[src/rtl/fifo_sync.sv]
// -----------------------------------------------------------------------------
// fifo_sync
// Single-clock FIFO with arbitrary (non power-of-two) capacity. Supports a
// standard registered-read mode and a first-word-fall-through mode. It exposes
// the fill level, programmable almost-full/almost-empty flags and sticky
// overflow/underflow error flags.
//
// Parameters
//   WIDTH        data bus width (>= 1)
//   CAPACITY     number of storable words (>= 1, any integer)
//   FWFT         0 = registered read, 1 = first-word-fall-through
//   AFULL_LEVEL  almost_full asserts when level >= AFULL_LEVEL
//   AEMPTY_LEVEL almost_empty asserts when level <= AEMPTY_LEVEL
//
// Ports
//   clk          clock; all state updates on the rising edge
//   rst          synchronous active-high reset
//   wrena/wrdata write request and write data
//   rdena        read request (in FWFT mode this pops the visible head word)
//   rddata       read data
//   full/empty   level == CAPACITY / level == 0
//   almost_full  level >= AFULL_LEVEL
//   almost_empty level <= AEMPTY_LEVEL
//   level        stored word count
//   overflow     sticky: write attempted while full
//   underflow    sticky: read attempted while empty
// -----------------------------------------------------------------------------
module fifo_sync #(
    parameter int WIDTH        = 8,
    parameter int CAPACITY     = 16,
    parameter int FWFT         = 0,
    parameter int AFULL_LEVEL  = CAPACITY - 1,
    parameter int AEMPTY_LEVEL = 1,
    localparam int CNT_WIDTH   = $clog2(CAPACITY + 1)
) (
    input  logic                 clk,
    input  logic                 rst,
    input  logic                 wrena,
    input  logic [WIDTH-1:0]     wrdata,
    input  logic                 rdena,
    output logic [WIDTH-1:0]     rddata,
    output logic                 full,
    output logic                 empty,
    output logic                 almost_full,
    output logic                 almost_empty,
    output logic [CNT_WIDTH-1:0] level,
    output logic                 overflow,
    output logic                 underflow
);

    // A one-word FIFO still needs a 1-bit pointer to keep the code uniform.
    localparam int PTR_WIDTH = (CAPACITY > 1) ? $clog2(CAPACITY) : 1;

    localparam logic [PTR_WIDTH-1:0] LAST_PTR   = PTR_WIDTH'(CAPACITY - 1);
    localparam logic [CNT_WIDTH-1:0] CAP_CNT    = CNT_WIDTH'(CAPACITY);
    localparam logic [CNT_WIDTH-1:0] AFULL_CNT  = CNT_WIDTH'(AFULL_LEVEL);
    localparam logic [CNT_WIDTH-1:0] AEMPTY_CNT = CNT_WIDTH'(AEMPTY_LEVEL);

    logic [WIDTH-1:0]     mem [CAPACITY];
    logic [PTR_WIDTH-1:0] wr_ptr_reg;
    logic [PTR_WIDTH-1:0] wr_ptr_next;
    logic [PTR_WIDTH-1:0] rd_ptr_reg;
    logic [PTR_WIDTH-1:0] rd_ptr_next;
    logic [CNT_WIDTH-1:0] level_reg;
    logic [CNT_WIDTH-1:0] level_next;
    logic                 overflow_reg;
    logic                 underflow_reg;
    logic                 wr_accept;
    logic                 rd_accept;

    // Pointers wrap explicitly at CAPACITY-1, so any capacity works.
    function automatic logic [PTR_WIDTH-1:0] ptr_inc(input logic [PTR_WIDTH-1:0] p);
        return (p == LAST_PTR) ? '0 : p + 1'b1;
    endfunction

    // Flags depend only on the level register: no path from wrena/rdena.
    assign full         = (level_reg == CAP_CNT);
    assign empty        = (level_reg == '0);
    assign almost_full  = (level_reg >= AFULL_CNT);
    assign almost_empty = (level_reg <= AEMPTY_CNT);
    assign level        = level_reg;
    assign overflow     = overflow_reg;
    assign underflow    = underflow_reg;

    // Acceptance uses the pre-edge flags. A full FIFO never accepts a write,
    // even when a read is accepted in the same cycle, and an empty FIFO never
    // accepts a read alongside a write.
    assign wr_accept = wrena & ~full;
    assign rd_accept = rdena & ~empty;

    always_comb begin
        wr_ptr_next = wr_ptr_reg;
        rd_ptr_next = rd_ptr_reg;
        level_next  = level_reg;
        if (wr_accept) begin
            wr_ptr_next = ptr_inc(wr_ptr_reg);
        end
        if (rd_accept) begin
            rd_ptr_next = ptr_inc(rd_ptr_reg);
        end
        case ({wr_accept, rd_accept})
            2'b10:   level_next = level_reg + CNT_WIDTH'(1);
            2'b01:   level_next = level_reg - CNT_WIDTH'(1);
            default: level_next = level_reg;
        endcase
    end

    always_ff @(posedge clk) begin
        if (rst) begin
            wr_ptr_reg    <= '0;
            rd_ptr_reg    <= '0;
            level_reg     <= '0;
            overflow_reg  <= 1'b0;
            underflow_reg <= 1'b0;
        end else begin
            wr_ptr_reg <= wr_ptr_next;
            rd_ptr_reg <= rd_ptr_next;
            level_reg  <= level_next;
            if (wrena && full) begin
                overflow_reg <= 1'b1;
            end
            if (rdena && empty) begin
                underflow_reg <= 1'b1;
            end
        end
    end

    // Storage is never cleared. Writes are blocked during reset so that a
    // discarded word cannot land at the freshly reset write pointer.
    always_ff @(posedge clk) begin
        if (wr_accept && !rst) begin
            mem[wr_ptr_reg] <= wrdata;
        end
    end

    generate
        if (FWFT != 0) begin : g_fwft
            // The head word is shown directly from the array at the read
            // pointer. When the FIFO is empty this shows a stale but stable
            // word.
            assign rddata = mem[rd_ptr_reg];
        end else begin : g_std
            logic [WIDTH-1:0] rddata_reg;

            always_ff @(posedge clk) begin
                if (rst) begin
                    rddata_reg <= '0;
                end else if (rd_accept) begin
                    rddata_reg <= mem[rd_ptr_reg];
                end
            end

            assign rddata = rddata_reg;
        end
    endgenerate

endmodule

[config.mk]
export PLATFORM = ihp-sg13g2
export DESIGN_NAME = fifo_sync
export DESIGN_NICKNAME = d
export VERILOG_FILES = /design/src/rtl/fifo_sync.sv
export SDC_FILE = /design/constraint.sdc
export NUM_CORES = 1
export LEC_CHECK = 0
export BUFFER_PORTS_ARGS = -buffer_cell sg13g2_buf_2
export CAP_MARGIN = 40
export CORE_MARGIN = 18
export CORE_UTILIZATION = 55
export CTS_CLUSTER_SIZE = 5
export DETAILED_ROUTE_END_ITERATION = 12
export HOLD_SLACK_MARGIN = 0.06
export PLACE_DENSITY = 0.78
export SLEW_MARGIN = 15
export SYNTH_ARGS = -nofsm -noshare
export SYNTH_HDL_FRONTEND = slang
export SYNTH_SLANG_ARGS = --single-unit
[constraint.sdc]
create_clock -name clk -period 1.35 [get_ports clk]
set_clock_uncertainty 0.15 [all_clocks]
set_input_delay 0.2025 -clock clk [delete_from_list [all_inputs] [get_ports clk]]
set_output_delay 0.2025 -clock clk [all_outputs]
set_load 0.005 [all_outputs]
Word level (Yosys, flattened, before mapping)
Memory sizes are Yosys's and may differ from the RTL's. A register that Yosys moved wholly into a read port is not among the register bits. Cells that the tools add are included.

Equal/unequal tests: 5. Bitwise logic cells: 4. Add/subtract/negate cells: 4. Magnitude comparators: 2. Mux-type cells: 5. Reductions and logical operators: 6.

Operators by type and width (number): case mux 5 bit (2 select lines) (1); adder 4 x 1 -> 4 bit, second input constant (2); equality test 4 bit, second input constant (2); two-way mux 4 bit (2); adder 5 x 1 -> 5 bit, second input constant (1); equality test 5 bit, second input constant (1); >= comparator 5 x 4 -> 1 bit, second input constant (1); less-or-equal comparator 5 x 1 -> 1 bit, second input constant (1); zero test 5 bit (1); subtractor 5 x 1 -> 5 bit, second input constant (1); logical AND 1 bit (3); AND 1 bit (2); equality test 2 x 1 -> 1 bit, second input constant (1); equality test 2 bit, second input constant (1); two-way mux 1 bit (2); NOT 1 bit (2); nonzero test 2 bit (1); zero test 1 bit (1).

Memories kept: 1. Flip-flop bits (word level): 15. Output and inout bits: 19. Word-level logic and storage cells: 32. Bits of input ports: 12. Bits in writable memories: 128.

Memory list: mem (words 16, width 8, read ports 1, clocked after Yosys merged registers in 1, wr ports 1, line 59) `logic [WIDTH-1:0] mem [CAPACITY];`.

Logic depth before layout (Yosys ltp)
Gate-level depths: netlist of the first run.

Depth in word-level cells: 6. Gate-level depth with buffers: 7. Gate-level depth less buffers: 4.

Least setup slack after synthesis of the first run
OpenSTA, ideal clock, no wires.

Kind: reg-to-reg. From: register level_reg[0], in the netlist level[0]. To: memory mem[13][0]. Stages on the path, launching flop included: 8. Arrival: 0.997 ns. Library setup time: 0.122 ns. Clock period less this slack: 1.270 ns. Slack: 0.080 ns. Cells stage by stage: dfrbpq_1 -> buf_8 -> nor4_2 -> a21oi_2 -> buf_4 -> nand4_1 -> buf_4 -> mux2_1.

Longest elaborated chain between the ends: 6.

RTL lines: start, declared (line 64) `logic [CNT_WIDTH-1:0] level_reg;`; start signal, assigned (line 118) `level_reg <= level_next;`; equality test 5 bit (line 77) `assign full = (level_reg == CAP_CNT);`; NOT 1 bit (line 88) `assign wr_accept = wrena & ~full;`; AND 1 bit (line 88); logical AND 1 bit (line 131) `if (wr_accept && !rst) begin`; two-way mux 1 bit (line 131); two-way mux 1 bit (implied by the code) (line 132) `mem[wr_ptr_reg] <= wrdata;`; end, declared (line 59).

Every way passes these cells.

Worst setup path in the final report of the first run
From: register level_reg[2], in the netlist level[2]. To: output full.

Longest elaborated chain between the ends: 1.

RTL lines: equality test 5 bit (line 77); end, declared (line 42) `output logic full,`.

Every way passes these cells.

==> results of run 1 <==
-- stage by stage --
| stage | power [µW] | hold slack, ps | instance area [µm²] | setup TNS [ps] |
|---|---|---|---|---|
| global placement | 7745 | 128.7 | 14740 | 0 |
| detailed placement | 7779 | 134.5 | 14740 | 0 |
| global route | 13460 | 68.42 | 16950 | -5181 |
| floorplan | 7450 | 119.3 | 14170 | 0 |
| CTS | 12940 | 61.41 | 16630 | -620.5 |
| finish | 13050 | 67.22 | 16950 | -577.7 |
-- cell usage in the layout (no fill, tap or decap), types with 3 or more instances in the layout --
cell and count:
dfrbpq_1 145, nand2_2 3, nor3_1 6, buf_2 42
mux4_1 32, nand4_1 9, inv_1 16, a22oi_1 17
a21o_1 8, buf_16 18, mux2_1 133, dlygate4sd3_1 10
and4_1 3, tiehi 151, nand3_1 11, dfrbpq_2 6
a21oi_2 6, nand2b_1 4, nor2b_1 7, nand2_1 8
a21oi_1 13, nor2_1 16, xnor2_1 3, buf_8 67
o21ai_1 7, buf_1 53, and2_1 3
-- worst reg2reg max path, stage by stage (launching register included) --
cell and delay (ps):
dfrbpq_2 190, buf_8 80, or4_1 270, buf_8 110
nor2_2 70, buf_1 80, buf_1 60, buf_1 60
buf_2 70, buf_2 70, a21oi_2 60, nor2_2 50
-- metal layers --
layer	wire length, µm	global-route usage (%)	vias up
Metal5	0	0	-
Metal4	900	0.01235	0
Metal3	9417	12.74	111
Metal2	12780	23.19	2253
Metal1	-	-	2468
-- power breakdown --
group	internal (µW)	switching [µW]	total (µW)
logic	748	547	1300
registers	6550	127	6670
clock network	3530	1550	5080
total	10800	2230	13100
-- how the worst max path moves through the flow --
stage	start	end	cells after the start
floorplan	level[0]	mem[13][0]	7
global placement	rd_ptr_reg[1]	rddata[4]	6
detailed placement	level[1]	wr_ptr_reg[3]	6
CTS	level[1]	full	5
global route	level[2]	full	5
finish	level[2]	full	5
-- cell type report --
type | instances | area share [%]
tie | 151 | 6.465
clock buffer | 49 | 8.874
sequential | 151 | 43.71
clock inverter | 9 | 0.2890
timing repair buffer | 142 | 10.83
inverter | 7 | 0.2248
multi-input combinational | 300 | 29.61
-- Yosys cell counts --
cell type	number
dfrbpq_1	151
and2_1	3
buf_4	21
a21o_1	8
nor2b_1	7
nand3_1	11
buf_1	29
or4_1	1
or3_1	2
nand4_1	9
inv_1	7
o21ai_1	7
xnor2_1	3
a21oi_2	2
a221oi_1	1
nand2_1	11
mux2_1	133
nand2b_1	4
tiehi	1
a21oi_1	17
buf_8	3
mux4_1	32
nor3_1	6
nand3b_1	2
buf_2	8
and3_1	1
nor2_1	18
and4_1	3
nor4_2	2
a22oi_1	17
-- repair_timing --
item                                    4_1_cts  5_1_grt
pin swaps                                     5       12
gates resized for setup                      15       39
endpoints found under the hold margin        62        0
endpoints found under the setup margin        6      145
setup buffers                                12       14
hold buffers                                 10        0
-- cell families (layout without fill, tap and decap cells) --
group	count (synthesis)	in the layout
simple gates	80	80
flops	151	151
xor+xnor	3	3
mux	165	165
other cells	1	151
compound gates	52	52
buf+inv	68	207
==> results.cfg, run 1 <==
[yosys]
synth-xor-area-share_pct = 0.3329
synth_area_leaders = dfrbpq_1, mux2_1, mux4_1, buf_4, buf_1
syn_avg_cell_area_um2 = 25.15
muxShareOfSynthArea_pct = 27.77
synth.cell_area_mm2 = 0.01308
synthSimpleGateAreaFrac_pct = 5.771
yosysWarningCount = 1
seq_area_frac_synth_pct = 56.56
ys_types = 30
synth_compound_area_share_pct = 4.185
synth_top_area_share_pct = 56.56
netlist_instances = 520
synth_comb_area_leader = multiplexers
yosys.area.top_type = dfrbpq_1
yosys_register_bits = 151

[cells_and_area]
final_cells = 809
area_growth_pct = 29.59
fin_nets = 814
n_antenna_cell = 0
multi_input_comb_area_mm2 = 0.005019
regArea_mm2 = 0.007408
nFillCells = 906
largest_reg_flops = 128
drive_above_1_share_pct = 18.17
final_util_pct = 72.98

[global_routing]
grt_max_degree = 17
grt_usage_pct = 8.685
overflow = 0
grt_pass1_vias = 5049
antenna_found_initial = 0
grt_first_pass_wirelength_mm = 35.45

[routing]
first_iter_violations = 322
vias_per_cell = 5.973
wl_per_cell_um = 28.55
dr.pass1.iters = 4
drcViolationCount = 0
ant_nets = 0
vias = 4832
wl_mm = 23.10

[status]
failed_checks = max-fanout violations, negative setup slack
status = finished, violations left

[sta]
post-route-period-util_pct = 113.8
drv_fanout = 1
period_minus_slack_ps = 1537
slew_headroom_pct = 90.72
report.final.slew_viol_count = 0
tightest_slew_ps = 232.6
fmax_ghz = 0.6508
rsz0062_at_grt = true
hold_viol_final = 0
fin_ws_ps = -186.5
setup_viol = 12

[power_and_ir_drop]
leakagePower_uw = 0.5427
p_per_area_mw_per_mm2 = 770.0
peakVddDrop_mv = 8.555

[worst_setup_path]
cpMaxStageDelayCell = or4_1
crit_path_end_kind = output port
critPathArrivalTime_ps = 1180
r2r_start = level[2]
cp-start-kind = register
path_buf_inv = 3
slowest_delay_ps = 270
critPathTopFamily = simple AND/OR/NAND/NOR gates
rr_endpoint = overflow
critPathKind = reg2out
crit_required_ps = 1000
timing.critical_path.cells = buf_8 > or4_1 > buf_8 > nor2_2 > buf_2
reg2regPathDepth = 11
reg2reg_slack_ps = -70
critPathMaxFanout = 3
cpMostUsedCell = buf_8

[clock_tree]
cts.htree.levels = 5
cts_num_sinks = 151
clk_latency_ps = 370
cts_tree = done
cts-root-buf = buf_8
cts_made_buffers = 49
cts_buffer_depth = 3
clk_pin_slew_worst_paths_ps = 30

[die]
tap_cells = 0
die_x_um = 190.2
io_pins = 31
initial_utilization_pct = 56.32
rows = 40
chipHeight_um = 190.2
die_area_mm2 = 0.03618
core_mm2 = 0.02322

[place]
io_buffers = 30
place_hpwl_mm = 15.45
place.gp.congestion = 0.4449
dp_cells = 718
pre_cts_ws_ps = 9.499

[worst_hold_path]
min_path_type = in2reg
holdPathEnd = mem[15][3]
hold_depth = 3
holdCritStartpoint = wrdata[3]

[flow_run]
max_cap_viol_count = 0
Note: power is estimated with default switching activity, not from simulation.
==> run 2: changes to the inputs <==
Settings changed: CTS_BUF_LIST set to sg13g2_buf_4, PLACE_DENSITY 0.78 to 0.75.
Clock period 1.35 ns to 1.75 ns, I/O delays scaled along.
==> results.cfg, run 2 (synthesis results as in run 1) <==
[status]
status = finished, violations left
failed_checks = max-fanout violations

[sta]
fmax_ghz = 0.6138
hold_viol_final = 0
report.final.slew_viol_count = 0
rsz0062_at_grt = false
hold_ws_ps = 95.36
post-route-period-util_pct = 93.09
period_minus_slack_ps = 1629
setup_viol = 0
drv_fanout = 1
slew_headroom_pct = 74.53
tightest_slew_ps = 638.5

[place]
io_buffers = 30
dp_cells = 692
place_hpwl_mm = 15.50
place.gp.congestion = 0.4509

[cells_and_area]
layout_common_cells = dfrbpq_1, tiehi, mux2_1
final_cells = 770
final_util_pct = 65.72
regArea_mm2 = 0.007397
n_antenna_cell = 0
fin_nets = 775
area_growth_pct = 16.69
drive_above_1_share_pct = 13.64
largest_reg_flops = 128
nFillCells = 1058
multi_input_comb_area_mm2 = 0.004981

[clock_tree]
cts_tree = done
cts-root-buf = buf_4
cts_made_buffers = 49
cts_num_sinks = 151
clk_latency_ps = 390
cts_buffer_depth = 3
clk_pin_slew_worst_paths_ps = 40
cts.htree.levels = 5

[die]
die_area_mm2 = 0.03618
core_mm2 = 0.02322
rows = 40
initial_utilization_pct = 56.32
io_pins = 31
chipHeight_um = 190.2
tap_cells = 0
die_x_um = 190.2

[routing]
vias_per_cell = 5.958
drcViolationCount = 0
dr.pass1.iters = 4
vias = 4588
wl_per_cell_um = 28.94
wl_mm = 22.29
ant_nets = 0
first_iter_violations = 224

[worst_hold_path]
hold_depth = 3
min_path_type = in2reg
holdCritStartpoint = wrdata[3]
holdPathEnd = mem[3][3]

[power_and_ir_drop]
sw_frac_of_total_pct = 16.97
peakVddDrop_mv = 4.969
clkPwrFrac_pct = 24.3
p_switching_uw = 1328
p_comb_share_pct = 10.0
leakagePower_uw = 0.5882
seqPwrFrac_pct = 65.7
p_int_uw = 6494
p_per_area_mw_per_mm2 = 512.5

[worst_setup_path]
cp-start-kind = register
critPathArrivalTime_ps = 1750
reg2reg_slack_ps = 120
reg2regPathDepth = 4
crit_path_end_kind = register
critPathKind = reg2reg
rr_endpoint = mem[8][1]
r2r_start = level[2]
critPathMaxFanout = 8
cp-startpoint = level[2]
crit_required_ps = 1870

[global_routing]
overflow = 0
grt_usage_pct = 8.499
grt_pass1_vias = 5048
grt_first_pass_wirelength_mm = 34.78
antenna_found_initial = 0
grt_max_degree = 17

[flow_run]
max_cap_viol_count = 0
==> run 2: area by class of cell <==
type	count	share of cell area, %
Sequential cell	151	48.47
Multi-Input combinational cell	300	32.63
Tie cell	151	7.180
Timing Repair Buffer	103	6.491
Clock buffer	49	4.660
Clock inverter	9	0.3210
Inverter	7	0.2496
==> run 2: power by group through the flow <==
stage          registers (µW)  logic (µW)  clock network [µW]
6_report                 5140         782                1900
5_1_grt                  5160         860                2080
4_1_cts                  5140         777                1930
3_5_place_dp             5190         752                   0
3_3_place_gp             5180         733                   0
2_1_floorplan            5140         602                   0
==> run 2: how the worst max path moves through the flow <==
stage            endpoint  slack (ps)  cells after the start
2_1_floorplan  mem[15][0]         450                      7
5_1_grt         mem[3][6]          40                      5
3_3_place_gp   mem[14][1]         -60                      5
6_report        mem[8][1]         120                      4
4_1_cts         mem[6][4]          -1                      5
3_5_place_dp    mem[5][4]        -100                      6
==> run 2: metal layers <==
layer / track usage (%) / wire [µm] / part of all wire [%] / vias up
Metal5: 0 / 0 / 0 / -
Metal4: 0 / 797 / 3.6 / 0
Metal3: 13.50 / 9798 / 44 / 80
Metal2: 21.37 / 11690 / 52 / 2122
Metal1: - / - / - / 2386
==> run 2: stage by stage <==
step / worst slack, ps / instance area [µm²] / total power (µW) / TNS, ps
after floorplan: 446.1 / 14170 / 5747 / 0
after global placement: -56.83 / 14200 / 5915 / -568.8
after detailed placement: -99.62 / 14200 / 5944 / -2130
after CTS: -1.058 / 15210 / 7842 / -1.058
after global routing: 36.69 / 15260 / 8099 / 0
final: 120.9 / 15260 / 7822 / 0
==> run 2: timing repair <==
item / CTS / global route
setup buffers: 8 / 3
endpoints found under the hold margin: 17 / 0
cloned: 0 / 0
hold buffers: 9 / 0
resized for setup: 0 / 3
pin swaps: 3 / 3
setup endpoints to repair: 41 / 38
==> run 2: critical path, stage by stage (launching register included) <==
cell,delay (ps)
dfrbpq_1,250
nor4_2,90
a21oi_2,180
nand3b_1,580
mux2_1,250
==> run 3: changes to the inputs <==
Settings changed: CTS_BUF_LIST sg13g2_buf_4 to unset, MAX_ROUTING_LAYER set to Metal4, SKIP_CTS_REPAIR_TIMING set to 1.
==> results.cfg, run 3 (synthesis results as in run 1) <==
[clock_tree]
clk_pin_slew_worst_paths_ps = 30
cts_num_sinks = 151
cts.htree.levels = 5
cts-root-buf = buf_8
cts_made_buffers = 49
clk_latency_ps = 370
cts_buffer_depth = 3
cts_tree = done

[die]
die_area_mm2 = 0.03618
tap_cells = 0
die_x_um = 190.2
io_pins = 31
initial_utilization_pct = 56.32
core_mm2 = 0.02322
rows = 40
chipHeight_um = 190.2

[power_and_ir_drop]
sw_frac_of_total_pct = 16.78
p_comb_share_pct = 7.9
p_switching_uw = 1653
clkPwrFrac_pct = 39.8
seqPwrFrac_pct = 52.3
p_per_area_mw_per_mm2 = 614.4
p_int_uw = 8193
leakagePower_uw = 0.5744
peakVddDrop_mv = 5.759

[worst_setup_path]
critPathMaxFanout = 8
path_buf_inv = 2
cpMostUsedCell = buf_1
slowest_delay_ps = 280
cp-start-kind = register
crit_required_ps = 1840
cpMaxStageDelayCell = buf_1
crit_path_end_kind = register
critPathKind = reg2reg
reg2reg_slack_ps = 100
timing.critical_path.cells = nor4_2 > a21oi_2 > buf_1 > nand4_1 > buf_1 > mux2_1
critPathTopFamily = buffers and inverters
critPathArrivalTime_ps = 1740

[worst_hold_path]
min_path_type = in2reg

[routing]
first_iter_violations = 212
wl_per_cell_um = 29.63
wl_mm = 22.75
dr.pass1.iters = 4
vias_per_cell = 5.990
vias = 4600
drcViolationCount = 0
ant_nets = 0

[sta]
drv_fanout = 1
setup_tns_ps = 0
hold_ws_ps = 73.63
setup_viol = 0
report.final.slew_viol_count = 0
post-route-period-util_pct = 94.13
tightest_slew_ps = 620.8
fmax_ghz = 0.6071
period_minus_slack_ps = 1647
slew_headroom_pct = 75.24
rsz0062_at_grt = false
hold_viol_final = 0
fin_ws_ps = 102.7

[global_routing]
grt_pass1_vias = 5067
antenna_found_initial = 0
overflow = 0
grt_usage_pct = 11.99
grt_max_degree = 17
grt_first_pass_wirelength_mm = 35.24

[cells_and_area]
drive_above_1_share_pct = 13.28
n_antenna_cell = 0
layout_common_cells = dfrbpq_1, tiehi, mux2_1
area_growth_pct = 22.53
nFillCells = 976
largest_reg_flops = 128
final_util_pct = 69.01
fin_nets = 773
design_area_mm2 = 0.01603

[place]
io_buffers = 30
placed_area_mm2 = 0.01420
place_hpwl_mm = 15.50
place.gp.congestion = 0.5533
pre_cts_ws_ps = -99.62

[status]
status = finished, violations left
failed_checks = max-fanout violations

[flow_run]
max_cap_viol_count = 0
[run 3: changes by cell type in the layout (fill, tap and decap cells not counted), sizes merged]
cell / change
dlygate4sd3: -1
buf: -1
[run 3: worst reg2reg max path, stage by stage (launching register included)]
cell	delay [ps]
dfrbpq_1	230
nor4_2	200
a21oi_2	190
buf_1	160
nand4_1	70
buf_1	280
mux2_1	240
[run 3: routing by layer]
layer   vias up  wire length (µm)  share of wire (%)  track usage (%)
Metal5        -                 0                  0                -
Metal4        0               832                3.7           0.2964
Metal3       92              9613                 42            13.26
Metal2     2119             12310                 54            22.03
Metal1     2389                 -                  -                -
[run 3: final timing paths]
path	startpoint	depth (start not counted)	to
min reg2reg	underflow	2	underflow
max	level[2]	6	mem[9][4]
min	wrena	4	overflow
max reg2reg	level[2]	6	mem[9][4]
[run 3: area by class of cell]
class | instances | area, µm² | area share [%]
flip-flops and latches | 151 | 7397 | 46.16
clock inverters | 9 | 48.99 | 0.3057
clock buffers | 49 | 1504 | 9.385
inverters | 7 | 38.10 | 0.2377
multi-input cells | 300 | 4979 | 31.07
repair buffers | 101 | 963.4 | 6.012
tie cells | 151 | 1096 | 6.838
[run 3: power by group through the flow]
| stage | Combinational [µW] | Clock [µW] | Sequential, µW |
|---|---|---|---|
| 6_report | 778 | 3910 | 5150 |
| 5_1_grt | 854 | 4110 | 5180 |
| 4_1_cts | 762 | 3950 | 5160 |
| 3_5_place_dp | 752 | 0 | 5190 |
| 3_3_place_gp | 733 | 0 | 5180 |
| 2_1_floorplan | 602 | 0 | 5140 |
[run 3: per-stage QoR]
step | std cells | total power, µW
after detailed placement | 692 | 5944
after global routing | 768 | 10140
after CTS | 750 | 9863
after global placement | 692 | 5915
after floorplan | 670 | 5747
final | 768 | 9846
